<file path="src/rtl/conv_serializer.sv">
// rtl/conv_serializer.sv - word FIFO feeding a start/data/stop serial framer; optional parity via CONV_SERIALIZER_PARITY_EN
module conv_serializer #(
    parameter int COUNT_OF_BITS = 4,
    parameter int FIFO_DEPTH    = 4
) (
    input  logic                           clk,
    input  logic                           rst,
    input  logic [COUNT_OF_BITS-1:0]       in_data,
    input  logic                           in_valid,
    output logic                           in_ready,
    input  logic                           bit_en,
    output logic                           ser_out,
    output logic                           ser_busy,
    output logic [$clog2(FIFO_DEPTH):0]    fifo_count,
    output logic                           overflow
);

    localparam int PW = $clog2(FIFO_DEPTH);
    localparam int CW = PW + 1;
    localparam int IW = (COUNT_OF_BITS > 1) ? $clog2(COUNT_OF_BITS) : 1;
    localparam logic [CW-1:0] DEPTH_C  = CW'(FIFO_DEPTH);
    localparam logic [IW-1:0] LAST_IDX = IW'(COUNT_OF_BITS - 1);

    localparam logic [2:0] S_IDLE   = 3'd0;
    localparam logic [2:0] S_START  = 3'd1;
    localparam logic [2:0] S_DATA   = 3'd2;
    localparam logic [2:0] S_STOP   = 3'd3;
`ifdef CONV_SERIALIZER_PARITY_EN
    localparam logic [2:0] S_PARITY = 3'd4;
`endif

    logic [COUNT_OF_BITS-1:0] mem [FIFO_DEPTH];
    logic [PW-1:0]            wr_ptr;
    logic [PW-1:0]            rd_ptr;
    logic [2:0]               state;
    logic [COUNT_OF_BITS-1:0] shreg;
    logic [IW-1:0]            idx;
    logic                     push;
    logic                     pop;

    assign in_ready = !rst && (fifo_count < DEPTH_C);
    assign push     = in_valid && in_ready;
    // A word can only leave when the framer is ready to start a new frame.
    assign pop      = bit_en && (fifo_count != '0) && (state == S_IDLE || state == S_STOP);

    always_ff @(posedge clk) begin
        if (push) begin
            mem[wr_ptr] <= in_data;
        end
    end

    always_ff @(posedge clk) begin
        if (rst) begin
            state      <= S_IDLE;
            shreg      <= '0;
            idx        <= '0;
            ser_out    <= 1'b1;
            ser_busy   <= 1'b0;
            fifo_count <= '0;
            wr_ptr     <= '0;
            rd_ptr     <= '0;
            overflow   <= 1'b0;
        end else begin
            if (push) begin
                wr_ptr <= wr_ptr + PW'(1);
            end
            if (pop) begin
                rd_ptr <= rd_ptr + PW'(1);
                shreg  <= mem[rd_ptr];
            end
            case ({push, pop})
                2'b10:   fifo_count <= fifo_count + CW'(1);
                2'b01:   fifo_count <= fifo_count - CW'(1);
                default: fifo_count <= fifo_count;
            endcase
            if (in_valid && !in_ready) begin
                overflow <= 1'b1;
            end

            // Line outputs lag the state by one cycle so each bit appears after its bit_en strobe.
            ser_busy <= (state != S_IDLE);
            case (state)
                S_START:  ser_out <= 1'b0;
                S_DATA:   ser_out <= shreg[LAST_IDX - idx];
`ifdef CONV_SERIALIZER_PARITY_EN
                S_PARITY: ser_out <= ^shreg;
`endif
                default:  ser_out <= 1'b1;
            endcase

            if (bit_en) begin
                case (state)
                    S_IDLE: begin
                        if (pop) begin
                            state <= S_START;
                        end
                    end
                    S_START: begin
                        state <= S_DATA;
                        idx   <= '0;
                    end
                    S_DATA: begin
                        if (idx == LAST_IDX) begin
                            idx <= '0;
`ifdef CONV_SERIALIZER_PARITY_EN
                            state <= S_PARITY;
`else
                            state <= S_STOP;
`endif
                        end else begin
                            idx <= idx + IW'(1);
                        end
                    end
`ifdef CONV_SERIALIZER_PARITY_EN
                    S_PARITY: state <= S_STOP;
`endif
                    S_STOP: state <= pop ? S_START : S_IDLE;
                    default: state <= S_IDLE;
                endcase
            end
        end
    end

endmodule

</file>
<file path="config.mk">
export PLATFORM = asap7
export DESIGN_NAME = conv_serializer
export DESIGN_NICKNAME = d
export VERILOG_FILES = /design/src/rtl/conv_serializer.sv
export SDC_FILE = /design/constraint.sdc
export NUM_CORES = 1
export LEC_CHECK = 0
export BUFFER_PORTS_ARGS = -buffer_cell BUFx4_ASAP7_75t_R
export CAP_MARGIN = 0
export CORE_ASPECT_RATIO = 0.8
export CORE_MARGIN = 3
export CORE_UTILIZATION = 60
export CORNER = TC
export DETAILED_ROUTE_END_ITERATION = 8
export PLACE_DENSITY = 0.79
export SLEW_MARGIN = 30
export SYNTH_ARGS = -nofsm -noshare
export SYNTH_HDL_FRONTEND = slang
export SYNTH_SLANG_ARGS = --single-unit
</file>
<file path="constraint.sdc">
# times in ps, capacitances in fF
create_clock -name clk -period 567 [get_ports clk]
set_input_delay 0 -clock clk [delete_from_list [all_inputs] [get_ports clk]]
set_output_delay 0 -clock clk [all_outputs]
set_load 2 [all_outputs]
</file>
==> results.sh, run 1 <==
export IMPL_hold_start="bit_en"
export IMPL_first_pass_iters=4
export IMPL_cts_max_path_buffers=2
export IMPL_hp_class="primary input to flop"
export IMPL_grt_pass1_wl_um=722
export IMPL_crit_fanout=9
export IMPL_netSwitchingPower_mw=0.0753
export IMPL_antennaDiodeCount=0
export IMPL_power_frac_clock_pct=18.6
export IMPL_die_w_um=13.4
export IMPL_swShare_pct=31.3
export IMPL_regToRegSetupSlack_ps=297
export IMPL_ys_ff_latch=34
export IMPL_max_cap_violations=0
export IMPL_min_period_ps=270
export IMPL_synth_nets=216
export IMPL_grt_usage_pct=3.40
export IMPL_ys_warn_count=1
export IMPL_whs_endpoint="idx[0]"
export IMPL_cp_data_arrival_time_ps=320
export IMPL_slowest_stage="DFFHQNx1"
export IMPL_cts_buffers=5
export IMPL_total_power_mw=0.241
export IMPL_critPathMaxStageDelay_ps=86
export IMPL_dieArea_um2=159
export IMPL_critPathLaunchType="flop"
export IMPL_die_y_um=11.9
export IMPL_hpwl_um=321
export IMPL_power_frac_seq_pct=48.8
export IMPL_clockRootBuffer="BUFx2"
export IMPL_cts_sinks=34
export IMPL_p_int_mw=0.165
export IMPL_cts_max_level=2
export IMPL_tns_ps=0
export IMPL_regToRegEndpoint="shreg[2]"
export IMPL_hold_viol_final=0
export IMPL_fmax_mhz=3700
export IMPL_maxSlewViolCount=0
export IMPL_grt_max_degree=24
export IMPL_rows=20
export IMPL_ant_nets=0
export IMPL_setup_viol=0
export IMPL_placed_area_um2=27.1
export IMPL_drcViolationCount=0
export IMPL_grt_pass1_vias=1619
export IMPL_criticalPathCategory="flop to flop"
export IMPL_dr_first_iter_drc_count=46
export IMPL_gp_congestion=0.533
export IMPL_irDropWorstVdd_mv=2.22
export IMPL_required_ps=617
export IMPL_clk_latency_ps=52
export IMPL_skew_ps=4.44
export IMPL_syn_to_final_growth_pct=10.7
export IMPL_avgViaCountPerCell=6.73
export IMPL_rsz0062_at_grt="false"
export IMPL_top_layer_used="M5"
export IMPL_outcome="completed"
export IMPL_worstPathCellList="XOR2x2 > OR3x1 > OR3x1 > OA211x2"
export IMPL_grt_overflow_total=0
export IMPL_power_per_cell_area_mw_per_mm2=8360
export IMPL_start_util_pct=66.0
export IMPL_relSlewSlack_pct=53.2
export IMPL_synthCells=208
export IMPL_wl_m3_um=174
export IMPL_end_kind="flop"
export IMPL_path_common_cell="OR3x1"
export IMPL_nFillCells=219
export IMPL_netlist_area_um2=26.0
export IMPL_syn_area_per_cell_um2=0.125
export IMPL_comb_power_share_pct=32.6
export IMPL_p_leak_nw=25.3
export IMPL_period_share_pct=47.7
export IMPL_wl_m2_um=179
export IMPL_holdWs_ps=3.70
export IMPL_wl_m4_um=53
export IMPL_port_buffers=14
export IMPL_coreArea_um2=39.4
export IMPL_drive_gt1_share_pct=37.6
export IMPL_vias=1790
export IMPL_ys_types=28
export IMPL_yosysSeqAreaShare_pct=38.2
export IMPL_stdcell_area_um2=28.8
export IMPL_wire_per_inst_um=1.62
export IMPL_r2r_cells=4
export IMPL_r2r_start="state[1]"
export IMPL_cts_tree="built"
export IMPL_clk_pin_slew_ps=32
export IMPL_min_path_cells=4
export IMPL_tightest_slew_ps=150
export IMPL_drt_wl_total_um=430
export IMPL_pin_count=15
export IMPL_final_nets=233
[cell type report]
cell class | count | area [um2] | area share, %
Clock buffer | 8 | 0.758 | 2.64
Inverter | 26 | 1.17 | 4.05
Multi-Input combinational cell | 131 | 13.4 | 46.5
Sequential cell | 34 | 9.91 | 34.5
Tap cell | 40 | 1.17 | 4.05
Timing Repair Buffer | 27 | 2.38 | 8.26
[sequential cells by signal (all words and copies together), names as in the netlist]
signal / flops
fifo_count: 3
idx: 2
mem: 16
overflow: 1
rd_ptr: 2
ser_busy: 1
ser_out: 1
shreg: 4
state: 2
wr_ptr: 2
[stage by stage]
step,cells,setup WS [ps],utilization (%)
2_1_floorplan,208,336,-
3_3_place_gp,245,307,68.7
3_5_place_dp,245,302,68.7
4_1_cts,266,297,73.1
5_1_grt,266,289,73.1
6_report,266,297,73.1
[placed cells by master (no fill, tap or decap), types with 4 or more instances in the layout]
master | synthesis | final
AOI21x1 | 5 | 5
BUFx2 | 10 | 19
AO21x1 | 7 | 7
OR3x1 | 11 | 11
AND3x1 | 10 | 10
OA211x2 | 15 | 15
AND2x2 | 4 | 4
NAND2x1 | 32 | 32
OR4x1 | 6 | 6
DFFHQNx1 | 34 | 34
BUFx4 | 0 | 14
INVx1 | 24 | 24
OA21x2 | 22 | 22
[cell families after synthesis]
family                    after synthesis  share of synthesized area, %
and+or+nand+nor                        75                          27.4
AOI/OAI and AO/OA                      54                          22.9
buffers and inverters                  43                          10.3
DFF                                    34                          38.2
xor gates and xnor gates                2                          1.23
[worst max-delay path: cells and delay by family, from the launching register on]
family,cells,cell delay (ps)
AND/OR/NAND/NOR,2,92
flip-flops,1,86
XOR/XNOR,1,53
AO/OA/AOI/OAI,1,35
[cells in the mapped netlist, drive strengths merged]
| master | number | share of area (%) |
|---|---|---|
| AND2 | 4 | 1.3 |
| AND3 | 10 | 3.4 |
| AND4 | 2 | 0.84 |
| AND5 | 2 | 0.90 |
| AO21 | 7 | 2.4 |
| AO31 | 1 | 0.90 |
| AO33 | 1 | 0.56 |
| AOI21 | 5 | 2.2 |
| BUF | 17 | 5.8 |
| DFFHQN | 34 | 38 |
| INV | 26 | 4.5 |
| NAND2 | 32 | 11 |
| NAND3 | 1 | 0.62 |
| NOR2 | 3 | 1.0 |
| NOR3 | 1 | 1.1 |
| OA21 | 22 | 8.6 |
| OA211 | 15 | 6.7 |
| OA22 | 1 | 0.56 |
| OAI21 | 2 | 0.90 |
| OR3 | 11 | 3.7 |
| OR4 | 6 | 2.4 |
| OR5 | 3 | 1.3 |
| XNOR2 | 1 | 0.62 |
| XOR2 | 1 | 0.62 |
[metal layers]
layer / GRT usage (%) / vias to the layer above
M7: 0 / -
M6: 0 / 0
M5: 1.48 / 0
M4: 1.98 / 17
M3: 5.52 / 103
M2: 7.75 / 929
M1: - / 741
[repair_timing]
item / CTS / global route
endpoints found under the hold margin: 23 / 0
setup buffers: 0 / 0
hold buffers: 13 / 0
resized for setup: 0 / 0
[power by group through the flow]
| stage | sequential, mW | combinational (mW) | clock [mW] |
|---|---|---|---|
| after global routing | 0.118 | 0.0821 | 0.0478 |
| after global placement | 0.120 | 0.0761 | 0 |
| after CTS | 0.117 | 0.0785 | 0.0454 |
| after floorplan | 0.113 | 0.0780 | 0 |
| final | 0.117 | 0.0784 | 0.0448 |
| after detailed placement | 0.121 | 0.0765 | 0 |
[worst max path at each step]
stage              from  endpoint  slack [ps]  cells past startpoint
2_1_floorplan  state[1]  shreg[0]         336                      6
3_3_place_gp   state[1]  shreg[1]         307                      4
3_5_place_dp   state[1]  shreg[2]         302                      4
4_1_cts        state[1]  shreg[3]         297                      4
5_1_grt        state[1]  shreg[3]         289                      4
6_report       state[1]  shreg[2]         297                      4
(Power assumes the default switching activity.)
==> run 2, diff against run 1 <==
CORE_UTILIZATION = 59   (was 60)
PLACE_DENSITY = 0.78   (was 0.79)
clock period = 270 ps   (was 567 ps; I/O delays follow)
==> results.sh, run 2 (synthesis results as in run 1) <==
export IMPL_outcome="completed"
export IMPL_avgViaCountPerCell=6.65
export IMPL_final_common_cell="DFFHQNx1"
export IMPL_cts_sinks=34
export IMPL_regToRegSetupSlack_ps=16
export IMPL_pre_cts_ws_ps=22.8
export IMPL_dieArea_um2=160
export IMPL_pin_count=15
export IMPL_irDropWorstVdd_mv=5.15
export IMPL_hp_class="primary input to flop"
export IMPL_top_regs="mem: 16 flops, shreg: 4 flops, fifo_count: 3 flops"
export IMPL_nFillCells=221
export IMPL_grt_overflow_total=0
export IMPL_p_leak_nw=26.7
export IMPL_slowest_stage="DFFHQNx1"
export IMPL_regToRegEndpoint="shreg[0]"
export IMPL_grt_pass1_vias=1618
export IMPL_port_buffers=14
export IMPL_final_nets=240
export IMPL_criticalPathCategory="flop to flop"
export IMPL_hold_viol_final=0
export IMPL_die_y_um=11.9
export IMPL_vias=1828
export IMPL_tns_ps=0
export IMPL_power_per_cell_area_mw_per_mm2=17500
export IMPL_start_util_pct=62.4
export IMPL_whs_endpoint="fifo_count[2]"
export IMPL_hold_start="rst"
export IMPL_rsz0062_at_grt="false"
export IMPL_clk_latency_ps=53
export IMPL_syn_to_final_growth_pct=13.5
export IMPL_fmax_mhz=3940
export IMPL_die_w_um=13.4
export IMPL_cts_buffers=5
export IMPL_critPathLaunchType="flop"
export IMPL_clk_pin_slew_ps=33
export IMPL_tightest_slew_ps=86.8
export IMPL_cts_resized=0
export IMPL_dr_first_iter_drc_count=103
export IMPL_worstPathCellList="AND3x1 > OR3x1 > OR3x1 > OA211x2"
export IMPL_cts_max_level=2
export IMPL_r2r_cells=4
export IMPL_required_ps=321
export IMPL_fin_util_pct=70.8
export IMPL_maxSlewViolCount=0
export IMPL_grt_usage_pct=3.66
export IMPL_period_share_pct=93.9
export IMPL_critPathTopFamily="simple AND/OR/NAND/NOR gates"
export IMPL_first_pass_iters=4
export IMPL_grt_pass1_wl_um=769
export IMPL_postCtsHoldBufs=13
export IMPL_fin_ws_ps=16.4
export IMPL_max_cap_violations=0
export IMPL_wire_per_inst_um=1.71
export IMPL_cp_data_arrival_time_ps=305
export IMPL_setup_viol=0
export IMPL_gp_congestion=0.524
export IMPL_cts_max_path_buffers=2
export IMPL_end_kind="flop"
export IMPL_layout_common_cells="DFFHQNx1 (34), NAND2x1 (32), INVx1 (24)"
export IMPL_hpwl_um=345
export IMPL_crit_fanout=8
export IMPL_largest_reg_flops=16
export IMPL_cp_num_buf_inv=0
export IMPL_r2r_start="fifo_count[2]"
export IMPL_path_common_cell="OR3x1"
export IMPL_drcViolationCount=0
export IMPL_cts_setup_buffers=0
export IMPL_coreArea_um2=41.6
export IMPL_critPathMaxStageDelay_ps=82
export IMPL_antennaDiodeCount=0
export IMPL_cts_tree="built"
export IMPL_ant_nets=0
export IMPL_clockRootBuffer="BUFx2"
export IMPL_rows=21
export IMPL_drt_wl_total_um=471
export IMPL_drive_gt1_share_pct=39.5
export IMPL_top_register="mem"
export IMPL_min_period_ps=254
export IMPL_grt_max_degree=16
export IMPL_min_path_cells=4
export IMPL_skew_ps=4.75
export IMPL_relSlewSlack_pct=72.9
[run 2: worst register-to-register path, delay by kind of cell (launching register included)]
kind / cells / stage delay (ps)
AO/OA/AOI/OAI: 1 / 36
flip-flops: 1 / 82
AND/OR/NAND/NOR: 3 / 134
[run 2: where the power goes]
group / total, mW / leakage (nW) / internal (mW) / switching, mW
registers: 0.235 / 7.59 / 0.207 / 0.0282
clock network: 0.0952 / 0.853 / 0.0445 / 0.0507
logic: 0.185 / 18.3 / 0.101 / 0.0840
total: 0.515 / 26.7 / 0.352 / 0.163
[run 2: per-layer routing]
metal	share of wire, %	vias up	global-route usage (%)	wire, um
M1	-	755	-	-
M2	41	944	8.53	194
M3	44	111	6.29	208
M4	11	18	1.95	52
M5	3.4	0	1.14	16
M6	0	0	0	0
M7	0	-	0	0
[run 2: area by class of cell]
| class | count | area [um2] | share of cell area, % |
|---|---|---|---|
| clock buffers | 8 | 0.758 | 2.57 |
| inverters | 26 | 1.17 | 3.95 |
| multi-input cells | 131 | 13.4 | 45.4 |
| flip-flops and latches | 34 | 9.91 | 33.6 |
| well taps | 42 | 1.22 | 4.15 |
| repair buffers | 34 | 3.05 | 10.3 |
[run 2: worst max path at each step]
stage | slack [ps] | to | depth (start not counted) | from
floorplan | 39 | shreg[0] | 6 | state[1]
global placement | 28 | shreg[1] | 4 | fifo_count[2]
detailed placement | 23 | shreg[1] | 4 | fifo_count[2]
CTS | 17 | shreg[1] | 4 | fifo_count[2]
global route | 10 | shreg[0] | 4 | fifo_count[2]
finish | 16 | shreg[0] | 4 | fifo_count[2]
[run 2: per-stage QoR]
stage / total power [mW] / area, um2 / cells / hold slack (ps)
2_1_floorplan: 0.400 / 26.0 / 208 / 10.8
3_3_place_gp: 0.420 / 27.8 / 254 / 28.5
3_5_place_dp: 0.423 / 27.8 / 254 / 29.4
4_1_cts: 0.515 / 29.5 / 275 / 2.39
5_1_grt: 0.531 / 29.5 / 275 / 0.580
6_report: 0.515 / 29.5 / 275 / 1.79
==> run 3, diff against run 2 <==
SKIP_LAST_GASP = 1   (was unset)
clock period = 240 ps   (was 270 ps; I/O delays follow)
==> results.sh, run 3 (synthesis results as in run 1) <==
export IMPL_die_y_um=11.9
export IMPL_coreArea_um2=41.6
export IMPL_drt_wl_total_um=475
export IMPL_cts_tree="built"
export IMPL_top_regs="mem: 16 flops, shreg: 4 flops, fifo_count: 3 flops"
export IMPL_crit_fanout=5
export IMPL_cts_buffers=5
export IMPL_syn_to_final_growth_pct=14.9
export IMPL_final_nets=246
export IMPL_relSlewSlack_pct=72.8
export IMPL_period_share_pct=97.5
export IMPL_criticalPathCategory="flop to flop"
export IMPL_fmax_mhz=4270
export IMPL_grt_max_degree=19
export IMPL_fin_ws_ps=6.07
export IMPL_register_area_um2=9.91
export IMPL_layout_common_cells="DFFHQNx1 (34), NAND2x1 (32), INVx1 (24)"
export IMPL_avgViaCountPerCell=6.69
export IMPL_r2r_cells=6
export IMPL_drive_gt1_share_pct=41.6
export IMPL_dr_first_iter_drc_count=71
export IMPL_fin_util_pct=71.7
export IMPL_max_cap_violations=0
export IMPL_nFillCells=228
export IMPL_tightest_slew_ps=87.1
export IMPL_drcViolationCount=0
export IMPL_hold_start="bit_en"
export IMPL_power_per_cell_area_mw_per_mm2=19000
export IMPL_maxSlewViolCount=0
export IMPL_antennaDiodeCount=0
export IMPL_multiInputGateArea_um2=13.4
export IMPL_grt_pass1_vias=1732
export IMPL_hp_class="primary input to flop"
export IMPL_largest_reg_flops=16
export IMPL_skew_ps=5.59
export IMPL_ant_nets=0
export IMPL_min_period_ps=234
export IMPL_vias=1873
export IMPL_pre_cts_ws_ps=6.57
export IMPL_grt_pass1_wl_um=777
export IMPL_tns_ps=0
export IMPL_gp_congestion=0.517
export IMPL_cts_sinks=34
export IMPL_port_buffers=14
export IMPL_wl_m3_um=206
export IMPL_setup_viol=0
export IMPL_pin_count=15
export IMPL_wl_m2_um=194
export IMPL_crit_path_start="fifo_count[2]"
export IMPL_regToRegSetupSlack_ps=6
export IMPL_hold_viol_final=0
export IMPL_p_leak_nw=27.5
export IMPL_outcome="completed"
export IMPL_wl_m4_um=56
export IMPL_final_common_cell="DFFHQNx1"
export IMPL_r2r_start="fifo_count[2]"
export IMPL_rows=21
export IMPL_clockRootBuffer="BUFx2"
export IMPL_first_pass_iters=2
export IMPL_cp_data_arrival_time_ps=287
export IMPL_regToRegEndpoint="fifo_count[1]"
export IMPL_total_power_mw=0.566
export IMPL_rsz0062_at_grt="false"
export IMPL_die_w_um=13.4
export IMPL_grt_usage_pct=3.66
export IMPL_required_ps=293
export IMPL_cts_max_level=2
export IMPL_irDropWorstVdd_mv=5.48
export IMPL_wire_per_inst_um=1.70
export IMPL_end_kind="flop"
export IMPL_cts_max_path_buffers=2
export IMPL_hpwl_um=348
export IMPL_start_util_pct=62.4
export IMPL_critPathLaunchType="flop"
export IMPL_clk_pin_slew_ps=34
export IMPL_whs_endpoint="idx[0]"
export IMPL_min_path_cells=4
export IMPL_grt_overflow_total=0
export IMPL_top_register="mem"
export IMPL_clk_latency_ps=52
export IMPL_dieArea_um2=160
==> run 3: cell count changes in the layout (fill, tap and decap cells not counted), sizes merged <==
cell  change
BUF       +4
INV       +1
==> run 3: what timing repair did <==
| action | CTS | global route |
|---|---|---|
| setup endpoints to repair | 0 | 11 |
| setup buffers | 0 | 1 |
| hold buffers | 13 | 0 |
| resized for setup | 0 | 2 |
| endpoints found under the hold margin | 23 | 0 |
==> run 3: through the flow <==
stage	instance area (um2)	hold slack, ps	instances
3_5_place_dp	28.2	29.5	259
5_1_grt	29.8	0.647	280
3_3_place_gp	28.2	29.1	259
6_report	29.8	1.44	280
4_1_cts	29.7	2.33	279
2_1_floorplan	26.0	10.8	208
==> run 3: final cells by class <==
type	count	share of cell area, %
Sequential cell	34	33.2
Timing Repair Buffer	40	12.0
Clock inverter	1	0.244
Multi-Input combinational cell	131	44.9
Inverter	26	3.91
Clock buffer	6	1.61
Tap cell	42	4.10
==> run 3: worst max-delay path: stages, from the launching register on <==
cell and delay, ps:
DFFHQNx1 68, BUFx6f 25, INVx2 8, BUFx3 21, OA211x2 31, OR3x1 30
OR5x1 50
==> run 3: worst max path at each step <==
stage / to / cells past startpoint
after floorplan: shreg[0] / 6
after CTS: fifo_count[1] / 6
final: fifo_count[1] / 6
after global placement: fifo_count[1] / 6
after global routing: mem[3][0] / 5
after detailed placement: fifo_count[1] / 6
==> run 3: power by group <==
group          switching, mW  internal [mW]
Sequential            0.0294          0.233
Combinational         0.0975          0.119
Clock                 0.0567         0.0306
Total                  0.184          0.382
==> run 3: metal layers <==
layer	up-vias	GRT usage [%]	part of all wire, %
M1	766	-	-
M2	972	8.23	41
M3	117	6.41	43
M4	18	1.92	12
M5	0	1.32	3.6
M6	0	0	0
M7	-	0	0
